===== src/rtl/uart_tx_image_pkg.sv =====
// Shared definitions for the image transmitter: frame/sequencer state
// encodings and default frame geometry (also used by the receive path).
package uart_tx_image_pkg;

  localparam int DATA_TICKS_DEF = 16;  // oversample ticks per bit period
  localparam int BITS_DEF       = 8;   // data bits per frame
  localparam int TICK_CNT_W     = 5;   // tick counter width, counts 1..DATA_TICKS

  // Serial frame phases of the byte engine
  typedef enum logic [1:0] {
    IDLE  = 2'b00,
    START = 2'b01,
    DATA  = 2'b10,
    STOP  = 2'b11
  } frame_state_t;

  // Image sequencer phases
  typedef enum logic [1:0] {
    S_IDLE  = 2'b00,
    S_FETCH = 2'b01,
    S_LOAD  = 2'b10,
    S_WAIT  = 2'b11
  } seq_state_t;

endpackage


===== src/rtl/uart_tx_byte.sv =====
// Byte engine: serialises one byte as 8N1, LSB first. Bit timing is counted
// in baud ticks only, so holding ticks low freezes the whole frame.
module uart_tx_byte
  import uart_tx_image_pkg::*;
#(
  parameter int DATA_TICKS = DATA_TICKS_DEF,
  parameter int BITS       = BITS_DEF
) (
  input  logic       clk,
  input  logic       rst,
  input  logic       ticks,
  input  logic       load,
  input  logic [7:0] din,
  output logic       Tx,
  output logic       ready,
  output logic       Tx_done
);

  localparam int IDX_W = (BITS > 1) ? $clog2(BITS) : 1;
  localparam logic [TICK_CNT_W-1:0] CNT_LAST = TICK_CNT_W'(DATA_TICKS);
  localparam logic [TICK_CNT_W-1:0] CNT_ONE  = TICK_CNT_W'(1);
  localparam logic [IDX_W-1:0]      IDX_LAST = IDX_W'(BITS - 1);
  localparam logic [IDX_W-1:0]      IDX_ONE  = IDX_W'(1);

  frame_state_t          state_reg, state_next;
  logic [TICK_CNT_W-1:0] cnt_reg, cnt_next;
  logic [IDX_W-1:0]      idx_reg, idx_next;
  logic [IDX_W-1:0]      idx_inc;
  logic [7:0]            data_reg, data_next;
  logic                  tx_reg, tx_next;
  logic                  done_reg, done_next;

  // Frame state, counters and the registered line/pulse outputs
  always_ff @(posedge clk) begin
    if (rst) begin
      state_reg <= IDLE;
      cnt_reg   <= '0;
      idx_reg   <= '0;
      data_reg  <= '0;
      tx_reg    <= 1'b1;
      done_reg  <= 1'b0;
    end else begin
      state_reg <= state_next;
      cnt_reg   <= cnt_next;
      idx_reg   <= idx_next;
      data_reg  <= data_next;
      tx_reg    <= tx_next;
      done_reg  <= done_next;
    end
  end

  assign idx_inc = idx_reg + IDX_ONE;

  // Next-state: each phase lasts DATA_TICKS ticks; the counter restarts at 1
  always_comb begin
    state_next = state_reg;
    cnt_next   = cnt_reg;
    idx_next   = idx_reg;
    data_next  = data_reg;
    tx_next    = tx_reg;
    done_next  = 1'b0;
    case (state_reg)
      IDLE: begin
        tx_next = 1'b1;
        if (load) begin
          data_next  = din;
          tx_next    = 1'b0;
          cnt_next   = CNT_ONE;
          state_next = START;
        end
      end
      START: begin
        if (ticks) begin
          if (cnt_reg == CNT_LAST) begin
            cnt_next   = CNT_ONE;
            idx_next   = '0;
            tx_next    = data_reg[0];
            state_next = DATA;
          end else begin
            cnt_next = cnt_reg + CNT_ONE;
          end
        end
      end
      DATA: begin
        if (ticks) begin
          if (cnt_reg == CNT_LAST) begin
            cnt_next = CNT_ONE;
            if (idx_reg == IDX_LAST) begin
              tx_next    = 1'b1;
              state_next = STOP;
            end else begin
              idx_next = idx_inc;
              tx_next  = data_reg[idx_inc];
            end
          end else begin
            cnt_next = cnt_reg + CNT_ONE;
          end
        end
      end
      STOP: begin
        if (ticks) begin
          if (cnt_reg == CNT_LAST) begin
            cnt_next   = '0;
            done_next  = 1'b1;
            state_next = IDLE;
          end else begin
            cnt_next = cnt_reg + CNT_ONE;
          end
        end
      end
      default: state_next = IDLE;
    endcase
  end

  assign Tx      = tx_reg;
  assign Tx_done = done_reg;
  assign ready   = (state_reg == IDLE);

endmodule


===== src/rtl/uart_tx_image.sv =====
// Image transmitter: walks the image BRAM from address 0 to NUM_BYTES-1 and
// hands each byte to the byte engine, pulsing img_done after the last one.
module uart_tx_image
  import uart_tx_image_pkg::*;
#(
  parameter int DATA_TICKS = DATA_TICKS_DEF,
  parameter int BITS       = BITS_DEF,
  parameter int NUM_BYTES  = 784,
  parameter int ADDR_W     = 10
) (
  input  logic              clk,
  input  logic              rst,
  input  logic              ticks,
  input  logic              start,
  output logic [ADDR_W-1:0] addr_b,
  input  logic [7:0]        data_ram,
  output logic              Tx,
  output logic              busy,
  output logic              Tx_done,
  output logic              img_done
);

  localparam logic [ADDR_W-1:0] LAST_ADDR = ADDR_W'(NUM_BYTES - 1);
  localparam logic [ADDR_W-1:0] ADDR_ONE  = ADDR_W'(1);

  seq_state_t        state_reg, state_next;
  logic [ADDR_W-1:0] addr_reg, addr_next;
  logic              busy_reg, busy_next;
  logic              byte_load;
  logic              byte_ready;
  logic              byte_done;

  uart_tx_byte #(
    .DATA_TICKS (DATA_TICKS),
    .BITS       (BITS)
  ) u_tx_byte (
    .clk     (clk),
    .rst     (rst),
    .ticks   (ticks),
    .load    (byte_load),
    .din     (data_ram),
    .Tx      (Tx),
    .ready   (byte_ready),
    .Tx_done (byte_done)
  );

  // Sequencer state, read address and busy flag
  always_ff @(posedge clk) begin
    if (rst) begin
      state_reg <= S_IDLE;
      addr_reg  <= '0;
      busy_reg  <= 1'b0;
    end else begin
      state_reg <= state_next;
      addr_reg  <= addr_next;
      busy_reg  <= busy_next;
    end
  end

  // Next-state: fetch, load, wait for the byte to finish, then advance or wrap
  always_comb begin
    state_next = state_reg;
    addr_next  = addr_reg;
    busy_next  = busy_reg;
    byte_load  = 1'b0;
    img_done   = 1'b0;
    case (state_reg)
      S_IDLE: begin
        if (start) begin
          busy_next  = 1'b1;
          addr_next  = '0;
          state_next = S_FETCH;
        end
      end
      // BRAM data for addr_reg appears one clk after the address settles
      S_FETCH: state_next = S_LOAD;
      S_LOAD: begin
        if (byte_ready) begin
          byte_load  = 1'b1;
          state_next = S_WAIT;
        end
      end
      S_WAIT: begin
        if (byte_done) begin
          if (addr_reg == LAST_ADDR) begin
            img_done   = 1'b1;
            busy_next  = 1'b0;
            addr_next  = '0;
            state_next = S_IDLE;
          end else begin
            addr_next  = addr_reg + ADDR_ONE;
            state_next = S_FETCH;
          end
        end
      end
      default: state_next = S_IDLE;
    endcase
  end

  assign addr_b  = addr_reg;
  assign busy    = busy_reg;
  assign Tx_done = byte_done;

endmodule


===== config.mk =====
export PLATFORM = ihp-sg13g2
export DESIGN_NAME = uart_tx_image
export DESIGN_NICKNAME = d
export VERILOG_FILES = /design/src/rtl/uart_tx_image_pkg.sv /design/src/rtl/uart_tx_byte.sv /design/src/rtl/uart_tx_image.sv
export SDC_FILE = /design/constraint.sdc
export NUM_CORES = 1
export LEC_CHECK = 0
export ABC_AREA = 1
export BUFFER_PORTS_ARGS = -buffer_cell sg13g2_buf_2
export CORE_ASPECT_RATIO = 0.9
export CORE_MARGIN = 20
export CORE_UTILIZATION = 50
export CTS_CLUSTER_SIZE = 7
export DETAILED_ROUTE_END_ITERATION = 8
export PLACE_DENSITY = 0.8
export SLEW_MARGIN = 0
export SYNTH_ARGS = -nofsm -noshare
export SYNTH_HDL_FRONTEND = slang
export SYNTH_SLANG_ARGS = --single-unit

===== constraint.sdc =====
create_clock -name clk -period 3 [get_ports clk]
set_clock_uncertainty 0.2 [all_clocks]
set_input_delay 0.15 -clock clk [delete_from_list [all_inputs] [get_ports clk]]
set_output_delay 0.15 -clock clk [all_outputs]
set_load 0.01 [all_outputs]

===== ihp-sg13g2_excerpts/config.mk =====
# Some lines of ihp-sg13g2/config.mk
# The design's config.mk overrides what is set with ?=.
export DONT_USE_CELLS += \
sg13g2_lgcp_1 \
sg13g2_sighold \
sg13g2_slgcp_1 \
sg13g2_dfrbp_2
export IO_PLACER_V ?= Metal2
export IO_PLACER_H ?= Metal3
export CORE_MARGIN ?= 17.5
export PLACE_DENSITY ?= 0.65
export MIN_ROUTING_LAYER    ?= Metal2
export MAX_ROUTING_LAYER    ?= Metal5

===== ihp-sg13g2_excerpts/tech.lef =====
# Some lines of ihp-sg13g2/lef/sg13g2_tech.lef
LAYER Metal1
  TYPE ROUTING ;
  DIRECTION HORIZONTAL ;
  PITCH 0.42 ;
  WIDTH 0.16 ;
END Metal1
LAYER Metal2
  TYPE ROUTING ;
  DIRECTION VERTICAL ;
  PITCH 0.48 ;
  WIDTH 0.20 ;
END Metal2
LAYER Metal3
  TYPE ROUTING ;
  DIRECTION HORIZONTAL ;
  PITCH 0.42 ;
  WIDTH 0.20 ;
END Metal3
LAYER Metal4
  TYPE ROUTING ;
  DIRECTION VERTICAL ;
  PITCH 0.48 ;
  WIDTH 0.20 ;
END Metal4
LAYER Metal5
  TYPE ROUTING ;
  DIRECTION HORIZONTAL ;
  PITCH 0.42 ;
  WIDTH 0.20 ;
END Metal5
# Some lines of ihp-sg13g2/lef/sg13g2_stdcell.lef
SITE CoreSite
  CLASS CORE ;
  SIZE 0.48 BY 3.78 ;
END CoreSite

===== ihp-sg13g2_excerpts/setRC.tcl =====
# Some lines of ihp-sg13g2/setRC.tcl
# kohm/um and pF/um, for estimates until the routed wires are extracted.
set_layer_rc -layer Metal2 -resistance 2.53519E-03 -capacitance 1.69121E-04
set_layer_rc -layer Metal3 -resistance 1.54329E-03 -capacitance 1.82832E-04
set_layer_rc -layer Metal4 -resistance 6.31424E-04 -capacitance 1.66454E-04
set_layer_rc -layer Metal5 -resistance 6.84051E-04 -capacitance 8.57431E-05
set_wire_rc -signal -resistance 2.07259E-03 -capacitance 1.73072E-04
set_wire_rc -clock -resistance 2.48603E-03 -capacitance 1.44812E-04

===== ihp-sg13g2_excerpts/cells.lib =====
/* Excerpt of the cell library that the flow read, with its values unchanged. Cells: for some kinds
   of gate, the type with the most instances after synthesis of run 1. It also covers part of the
   worst setup path after layout of run 1. Delay tables are given for some arcs of that path, cut to
   the rows and columns near its slews and loads. Everything else is left out. */
/* ihp-sg13g2/lib/sg13g2_stdcell_typ_1p20V_25C.lib */
library (sg13g2_stdcell_typ_1p20V_25C) {
  delay_model : table_lookup;
  capacitive_load_unit (1,pf);
  leakage_power_unit : "1pW";
  time_unit : "1ns";
  voltage_unit : "1V";
  nom_temperature : 25;
  nom_voltage : 1.2;
  operating_conditions (sg13g2_stdcell_typ_1p20V_25C) {
    process : 1;
    temperature : 25;
    voltage : 1.2;
  }
  lu_table_template (TIMING_DELAY_7x7ds1) {
    variable_1 : input_net_transition;
    variable_2 : total_output_net_capacitance;
  }
  cell (sg13g2_a21oi_1) {
    area : 9.072;
    cell_leakage_power : 114.477;
    pin (Y) {
      direction : "output";
      function : "!((A1*A2)+B1)";
      max_capacitance : 0.3;
      timing () {
        related_pin : "A1";
        timing_sense : negative_unate;
        timing_type : combinational;
        cell_rise (TIMING_DELAY_7x7ds1) {
          index_1 ("0.0186, 0.0966, 0.174");
          index_2 ("0.001, 0.0234, 0.039");
          values ( \
            "0.0469102, 0.178703, 0.268736", \
            "0.0726478, 0.211162, 0.301619", \
            "0.0867366, 0.238452, 0.33006" \
          );
        }
      }
    }
    pin (A1) {
      direction : "input";
      capacitance : 0.00301392;
    }
    pin (A2) {
      direction : "input";
      capacitance : 0.00304949;
    }
    pin (B1) {
      direction : "input";
      capacitance : 0.00287829;
    }
  }
  cell (sg13g2_dfrbpq_1) {
    area : 48.9888;
    cell_leakage_power : 510.516;
    pin (Q) {
      direction : "output";
      function : "IQ";
      max_capacitance : 0.3;
    }
    pin (CLK) {
      direction : "input";
      capacitance : 0.00276968;
    }
    pin (D) {
      direction : "input";
      capacitance : 0.00141962;
    }
    pin (RESET_B) {
      direction : "input";
      capacitance : 0.00508666;
    }
    ff (IQ,IQN) {
      clear : "RESET_B'";
      clocked_on : "CLK";
      next_state : "D";
    }
  }
  cell (sg13g2_dlygate4sd3_1) {
    area : 16.3296;
    pin (X) {
      direction : "output";
      function : "A";
      max_capacitance : 0.3;
      timing () {
        related_pin : "A";
        timing_sense : positive_unate;
        timing_type : combinational;
        cell_fall (TIMING_DELAY_7x7ds1) {
          index_1 ("0.0186, 0.0966");
          index_2 ("0.001, 0.0234");
          values ( \
            "0.35893, 0.437052", \
            "0.402075, 0.480173" \
          );
        }
      }
    }
    pin (A) {
      direction : "input";
      capacitance : 0.00150175;
    }
  }
  cell (sg13g2_inv_1) {
    area : 5.4432;
    cell_leakage_power : 63.0032;
    pin (Y) {
      direction : "output";
      function : "!(A)";
      max_capacitance : 0.3;
    }
    pin (A) {
      direction : "input";
      capacitance : 0.00286745;
    }
  }
  cell (sg13g2_inv_2) {
    area : 7.2576;
    pin (Y) {
      direction : "output";
      function : "!(A)";
      max_capacitance : 0.6;
      timing () {
        related_pin : "A";
        timing_sense : negative_unate;
        timing_type : combinational;
        cell_fall (TIMING_DELAY_7x7ds1) {
          index_1 ("0.0966, 0.174, 0.3294");
          index_2 ("0.001, 0.0468, 0.078");
          values ( \
            "0.0342181, 0.117249, 0.15504", \
            "0.0429622, 0.15119, 0.195612", \
            "0.0539328, 0.201876, 0.259013" \
          );
        }
      }
    }
    pin (A) {
      direction : "input";
      capacitance : 0.00567488;
    }
  }
  cell (sg13g2_nand2_1) {
    area : 7.2576;
    cell_leakage_power : 81.2456;
    pin (Y) {
      direction : "output";
      function : "!(A*B)";
      max_capacitance : 0.3;
    }
    pin (A) {
      direction : "input";
      capacitance : 0.00288593;
    }
    pin (B) {
      direction : "input";
      capacitance : 0.00297812;
    }
  }
  cell (sg13g2_nor2_1) {
    area : 7.2576;
    cell_leakage_power : 82.9235;
    pin (Y) {
      direction : "output";
      function : "!(A+B)";
      max_capacitance : 0.3;
    }
    pin (A) {
      direction : "input";
      capacitance : 0.00304068;
    }
    pin (B) {
      direction : "input";
      capacitance : 0.00291906;
    }
  }
  cell (sg13g2_nor2_2) {
    area : 10.8864;
    pin (Y) {
      direction : "output";
      function : "!(A+B)";
      max_capacitance : 0.3;
      timing () {
        related_pin : "A";
        timing_sense : negative_unate;
        timing_type : combinational;
        cell_rise (TIMING_DELAY_7x7ds1) {
          index_1 ("0.0186, 0.0966");
          index_2 ("0.039, 0.0648, 0.108");
          values ( \
            "0.15156, 0.226241, 0.351065", \
            "0.183051, 0.258155, 0.383367" \
          );
        }
      }
    }
    pin (A) {
      direction : "input";
      capacitance : 0.00580332;
    }
    pin (B) {
      direction : "input";
      capacitance : 0.00560432;
    }
  }
}

Use of the excerpt's cells after synthesis of run 1
{ "synth_cells_by_type": {"columns": ["cell", "n", "area_um2"], "rows": [
  ["dfrbpq_1", 33, 1616.6],
  ["inv_1", 29, 157.9],
  ["nand2_1", 28, 203.2],
  ["a21oi_1", 26, 235.9],
  ["nor2_1", 21, 152.4],
  ["nor2_2", 9, 98.0],
  ["inv_2", 4, 29.0],
  ["other types (18)", 77, 778.4],
  ["all cells", 227, 3271.4]
]} }

Slew, load and delay along the final worst setup path of run 1
Extracted parasitics: loads include the wires, and delays are computed at the effective capacitance, not at the whole load.
{ "layout_launch": {"path_type": "in2reg", "port_arrival_ns": 0.1500} }
{ "layout_path_arcs": {"columns": ["cell", "pins", "edges", "wire_delay_in_ns", "input_slew_ns", "output_load_pF", "arc_delay_ns"], "rows": [
  ["dlygate4sd3_1", "A to X", "fall to fall", 0.0001, 0.0002, 0.0045, 0.3610],
  ["buf_2", "A to X", "fall to fall", 0.0000, 0.0411, 0.0067, 0.0791],
  ["nand2_1", "B to Y", "fall to rise", 0.0001, 0.0241, 0.0094, 0.0526],
  ["inv_1", "A to Y", "rise to fall", 0.0001, 0.0501, 0.0096, 0.0519],
  ["nor2_2", "A to Y", "fall to rise", 0.0000, 0.0404, 0.0468, 0.1822],
  ["inv_2", "A to Y", "rise to fall", 0.0015, 0.2052, 0.0138, 0.0777],
  ["nand2_2", "B to Y", "fall to rise", 0.0001, 0.0557, 0.0198, 0.0666],
  ["nand2_1", "A to Y", "rise to fall", 0.0004, 0.0572, 0.0042, 0.0561],
  ["a21oi_1", "A1 to Y", "fall to rise", 0.0000, 0.0418, 0.0044, 0.0746],
  ["dlygate4sd3_1", "A to X", "rise to rise", 0.0000, 0.0652, 0.0044, 0.3813]
]} }
{ "layout_capture": {"arrival_time_ns": 1.5355, "required_ns": 2.9000, "path_slack_ns": 1.3646} }

==> impl_metrics.tcl, run 1 <==
set metrics [dict create \
    status "finished, final reports clean" \
    finalPower_mw 1.13 \
    numCtsBuffers 9 \
    wire_per_inst_um 18.1 \
    initial_core_util 0.536 \
    clock.fmax_mhz 611 \
    fin_tns_setup_ns 0 \
    min_from "ticks" \
    setup_viol 0 \
    wl_um 5670 \
    rrSetupSlack_ns 1.43 \
    whs_ns 0.0686 \
    io_pins 26 \
    tightest_slew_ns 0.215 \
    clkTransAtPathRegs_ns 0.04 \
    clockBufferDepth 2 \
    maxCapViolations 0 \
    fanout_violations 0 \
    cts.root.buffer_cell "buf_4" \
    fin_util 0.671 \
    well_tap_count 0 \
    fin_crit_ns 1.64 \
    yosysUniqueCellTypes 25 \
    clkLatencyLatePin_ns 0.22 \
    ys_seq_area_frac 0.494 \
    min-delay-path-class "in2reg" \
    cts.htree.levels 3 \
    synth_top_flop_cell "dfrbpq_1" \
    antenna_found_initial 0 \
    timing.final.crit_share 0.545 \
    dpl.cell_count 286 \
    rsz0062_at_grt "no" \
    synthCells 227 \
    via_per_inst 5.27 \
    pre_cts_ws_ns 1.74 \
    ir_drop_mv 3.84 \
    required_ns 2.90 \
    metal3_length_um 2350 \
    ys_seq_elements 33 \
    place_area_um2 3740 \
    drive_above_1_share 0.204 \
    grt_pass1_vias 1626 \
    fillers 305 \
    stdcell_count 313 \
    synth.cell_area_um2 3270 \
    layout_commonest_cell "inv_1" \
    hold_viol 0 \
    final_area_um2 4090 \
    grtUsageTotal 0.0573 \
    routed-wl-metal4_um 86 \
    endpoint_kind "register" \
    slew_headroom 0.914 \
    clock-sinks 33 \
    rows 19 \
    avgSynthCellArea_um2 14.4 \
    port_buffers 25 \
    largest_reg_flops 10 \
    antenna_left 0 \
    cts_resized 0 \
    via_count 1651 \
    crit_fanout 7 \
    die_w_um 125 \
    grt_pass1_wl_um 9420 \
    rr_startpoint "state_reg[0]" \
    final_cell_mix "inv_1 (36), dfrbpq_1 (33), tiehi (33), nand2_1 (28), a21oi_1 (26)" \
    first_pass_iters 4 \
    nNetsFinal 320 \
    metal2_length_um 3240 \
    cp-startpoint "start" \
    die-height_um 117 \
    diodes 0 \
    dp_hpwl_um 4220 \
    gp_congestion 0.474 \
    first_iter_violations 50 \
    overflow 0 \
    cp-start-kind "input pin" \
    yosysWarnings 1 \
    power_density_nw_per_um2 276 \
    fin_ws_ns 1.36 \
    setup.worst_path.class "in2reg" \
    cts_tree "built" \
    worstPathArrival_ns 1.54 \
    grt_max_degree 9 \
    drv_slew 0 \
    leakage_nw 147 \
    area_growth_syn_to_layout_pct 25.1 \
    die-area_um2 14600 \
    core_area_um2 6100 \
    drc_errors 0 \
]
-- power by group --
group / total [mW] / switching [mW] / internal, mW
logic: 0.211 / 0.132 / 0.0786
registers: 0.694 / 0.0251 / 0.668
clock network: 0.224 / 0.107 / 0.117
-- cell families after synthesis --
family          Yosys count  share of synthesized area
simple gates            111                      0.306
compound gates           43                      0.121
other cells               1                    0.00222
flops                    33                      0.494
buf+inv                  37                     0.0677
xor+xnor                  2                    0.00887
-- worst paths after layout --
path / cells past startpoint / end
setup reg to reg: 9 / busy
setup / recovery: 10 / busy
hold reg to reg: 2 / u_tx_byte.data_reg[1]
hold / removal: 5 / u_tx_byte.Tx_done
-- worst max-delay path: stages --
cell and delay (ns):
dlygate4sd3_1 0.36, buf_2 0.08, nand2_1 0.05, inv_1 0.05, nor2_2 0.18, inv_2 0.08
nand2_2 0.07, nand2_1 0.06, a21oi_1 0.07, dlygate4sd3_1 0.38
-- cell usage after synthesis, types with 2 or more instances --
cell | count | share of area
a21oi_1 | 26 | 0.072
buf_1 | 2 | 0.0044
dfrbpq_1 | 33 | 0.49
inv_1 | 29 | 0.048
inv_2 | 4 | 0.0089
nand2_1 | 28 | 0.062
nand2_2 | 10 | 0.033
nand2b_1 | 2 | 0.0055
nand3_1 | 13 | 0.036
nor2_1 | 21 | 0.047
nor2_2 | 9 | 0.030
nor2b_1 | 3 | 0.0083
nor2b_2 | 2 | 0.0078
nor3_1 | 16 | 0.044
nor3_2 | 3 | 0.015
o21ai_1 | 16 | 0.044
xnor2_1 | 2 | 0.0089
-- timing repair --
item,CTS,global route
setup endpoints to repair,0,0
endpoints found under the hold margin,13,0
setup buffers,0,0
hold buffers,11,0
-- layer usage --
| layer | track usage | part of all wire | vias to the layer above |
|---|---|---|---|
| Metal1 | - | - | 906 |
| Metal2 | 0.149 | 0.57 | 725 |
| Metal3 | 0.0873 | 0.41 | 20 |
| Metal4 | 0 | 0.015 | 0 |
| Metal5 | 0 | 0 | - |
-- area by class of cell --
| cell class | instances | area (µm²) | area share |
|---|---|---|---|
| clock inverter | 7 | 38.1 | 0.00931 |
| timing repair buffer | 41 | 443 | 0.108 |
| multi-input combinational | 156 | 1430 | 0.349 |
| tie | 33 | 240 | 0.0585 |
| clock buffer | 9 | 131 | 0.0319 |
| sequential | 33 | 1620 | 0.395 |
| inverter | 34 | 198 | 0.0483 |
(Power assumes the default switching activity.)
==> run 2, diff against run 1 <==
==> constraint.sdc (replaced) <==
create_clock -name clk -period 1.6 [get_ports clk]
set_clock_uncertainty 0.2 [all_clocks]
set_input_delay 0.08 -clock clk [delete_from_list [all_inputs] [get_ports clk]]
set_output_delay 0.08 -clock clk [all_outputs]
set_load 0.01 [all_outputs]
==> impl_metrics.tcl, run 2 (synthesis results as in run 1) <==
set metrics [dict create \
    wire_per_inst_um 18.3 \
    layout_commonest_cell "inv_1" \
    first_iter_violations 67 \
    setup.worst_path.class "reg2reg" \
    endpoint_kind "register" \
    numCtsBuffers 9 \
    core_area_um2 6100 \
    timing.final.crit_share 0.956 \
    finalPower_mw 2.13 \
    port_buffers 25 \
    clockBufferDepth 2 \
    io_pins 26 \
    whs_ns 0.0920 \
    grt_max_degree 9 \
    required_ns 1.51 \
    nNetsFinal 329 \
    ir_drop_mv 4.49 \
    clkLatencyLatePin_ns 0.23 \
    multiInputGateArea_um2 1440 \
    final_cell_mix "inv_1 (36), tiehi (33), dfrbpq_1 (31), nand2_1 (27), a21oi_1 (26)" \
    fanout_violations 0 \
    power_density_nw_per_um2 508 \
    hold_viol 0 \
    min_from "u_tx_byte.data_reg[2]" \
    via_count 1687 \
    cts.htree.levels 3 \
    antenna_found_initial 0 \
    cts.root.buffer_cell "buf_4" \
    dp_hpwl_um 4360 \
    diodes 0 \
    drv_slew 0 \
    maxCapViolations 0 \
    grtUsageTotal 0.0586 \
    well_tap_count 0 \
    cp-start-kind "register" \
    die-area_um2 14600 \
    overflow 0 \
    cp-startpoint "addr_b[0]" \
    setup_viol 0 \
    slew_headroom 0.917 \
    initial_core_util 0.536 \
    fillers 316 \
    clock-sinks 33 \
    grt_pass1_vias 1689 \
    rr_startpoint "addr_b[0]" \
    clock.fmax_mhz 653 \
    wl_um 5890 \
    first_pass_iters 4 \
    via_per_inst 5.24 \
    min-delay-path-class "reg2reg" \
    area_growth_syn_to_layout_pct 27.8 \
    die-height_um 117 \
    fin_crit_ns 1.53 \
    status "finished, final reports clean" \
    largest_reg_flops 10 \
    cts_tree "built" \
    worstPathArrival_ns 1.44 \
    regArea_um2 1620 \
    clkTransAtPathRegs_ns 0.04 \
    drive_above_1_share 0.211 \
    die_w_um 125 \
    grt_pass1_wl_um 9680 \
    leakage_nw 139 \
    gp_congestion 0.473 \
    drc_errors 0 \
    crit_fanout 5 \
    antenna_left 0 \
    tightest_slew_ns 0.207 \
    rows 19 \
]
run 2: worst paths after layout:
path | endpoint | slack (ns) | depth (start not counted)
min reg2reg | u_tx_byte.data_reg[2] | 0.09 | 2
max reg2reg | busy | 0.07 | 8
min | u_tx_byte.data_reg[2] | 0.09 | 2
max | busy | 0.07 | 8
run 2: layout make-up:
type | instances | share of cell area
clock inverters | 7 | 0.00911
multi-input cells | 156 | 0.344
inverters | 34 | 0.0473
repair buffers | 50 | 0.124
flip-flops and latches | 33 | 0.388
clock buffers | 9 | 0.0313
tie cells | 33 | 0.0573
run 2: critical path, stage by stage, from the launching register on:
cell and delay (ns):
dfrbpq_2 0.22, nand2_2 0.09, nor3_2 0.19, nand2_2 0.09, nand2_1 0.06, nand2_2 0.08
nand2_1 0.05, a21oi_1 0.06, dlygate4sd3_1 0.39
run 2: stage by stage:
stage / setup slack [ns] / instances / setup TNS, ns / cell area, µm² / utilization
global route: -0.0294 / 322 / -0.0294 / 4180 / 0.685
CTS: 0.0382 / 314 / 0 / 4110 / 0.673
detailed placement: 0.409 / 286 / 0 / 3740 / 0.613
global placement: 0.434 / 286 / 0 / 3740 / 0.613
floorplan: 0.516 / 259 / 0 / 3500 / -
finish: 0.0698 / 322 / 0 / 4180 / 0.685
run 2: what timing repair did:
action | CTS | global route
hold buffers | 12 | 0
setup endpoints to repair | 0 | 1
resized for setup | 0 | 4
setup buffers | 0 | 8
hold endpoints to repair | 20 | 0
run 2: layer usage:
layer,vias to the layer above,routed length [µm],track usage
Metal1,917,-,-
Metal2,738,3480,0.159
Metal3,32,2290,0.0848
Metal4,0,124,0
Metal5,-,0,0
run 2: report_power, final:
| part | switching, mW | total [mW] | internal, mW |
|---|---|---|---|
| Sequential | 0.0494 | 1.30 | 1.25 |
| Combinational | 0.242 | 0.394 | 0.152 |
| Clock | 0.210 | 0.428 | 0.219 |
| Total | 0.501 | 2.13 | 1.62 |
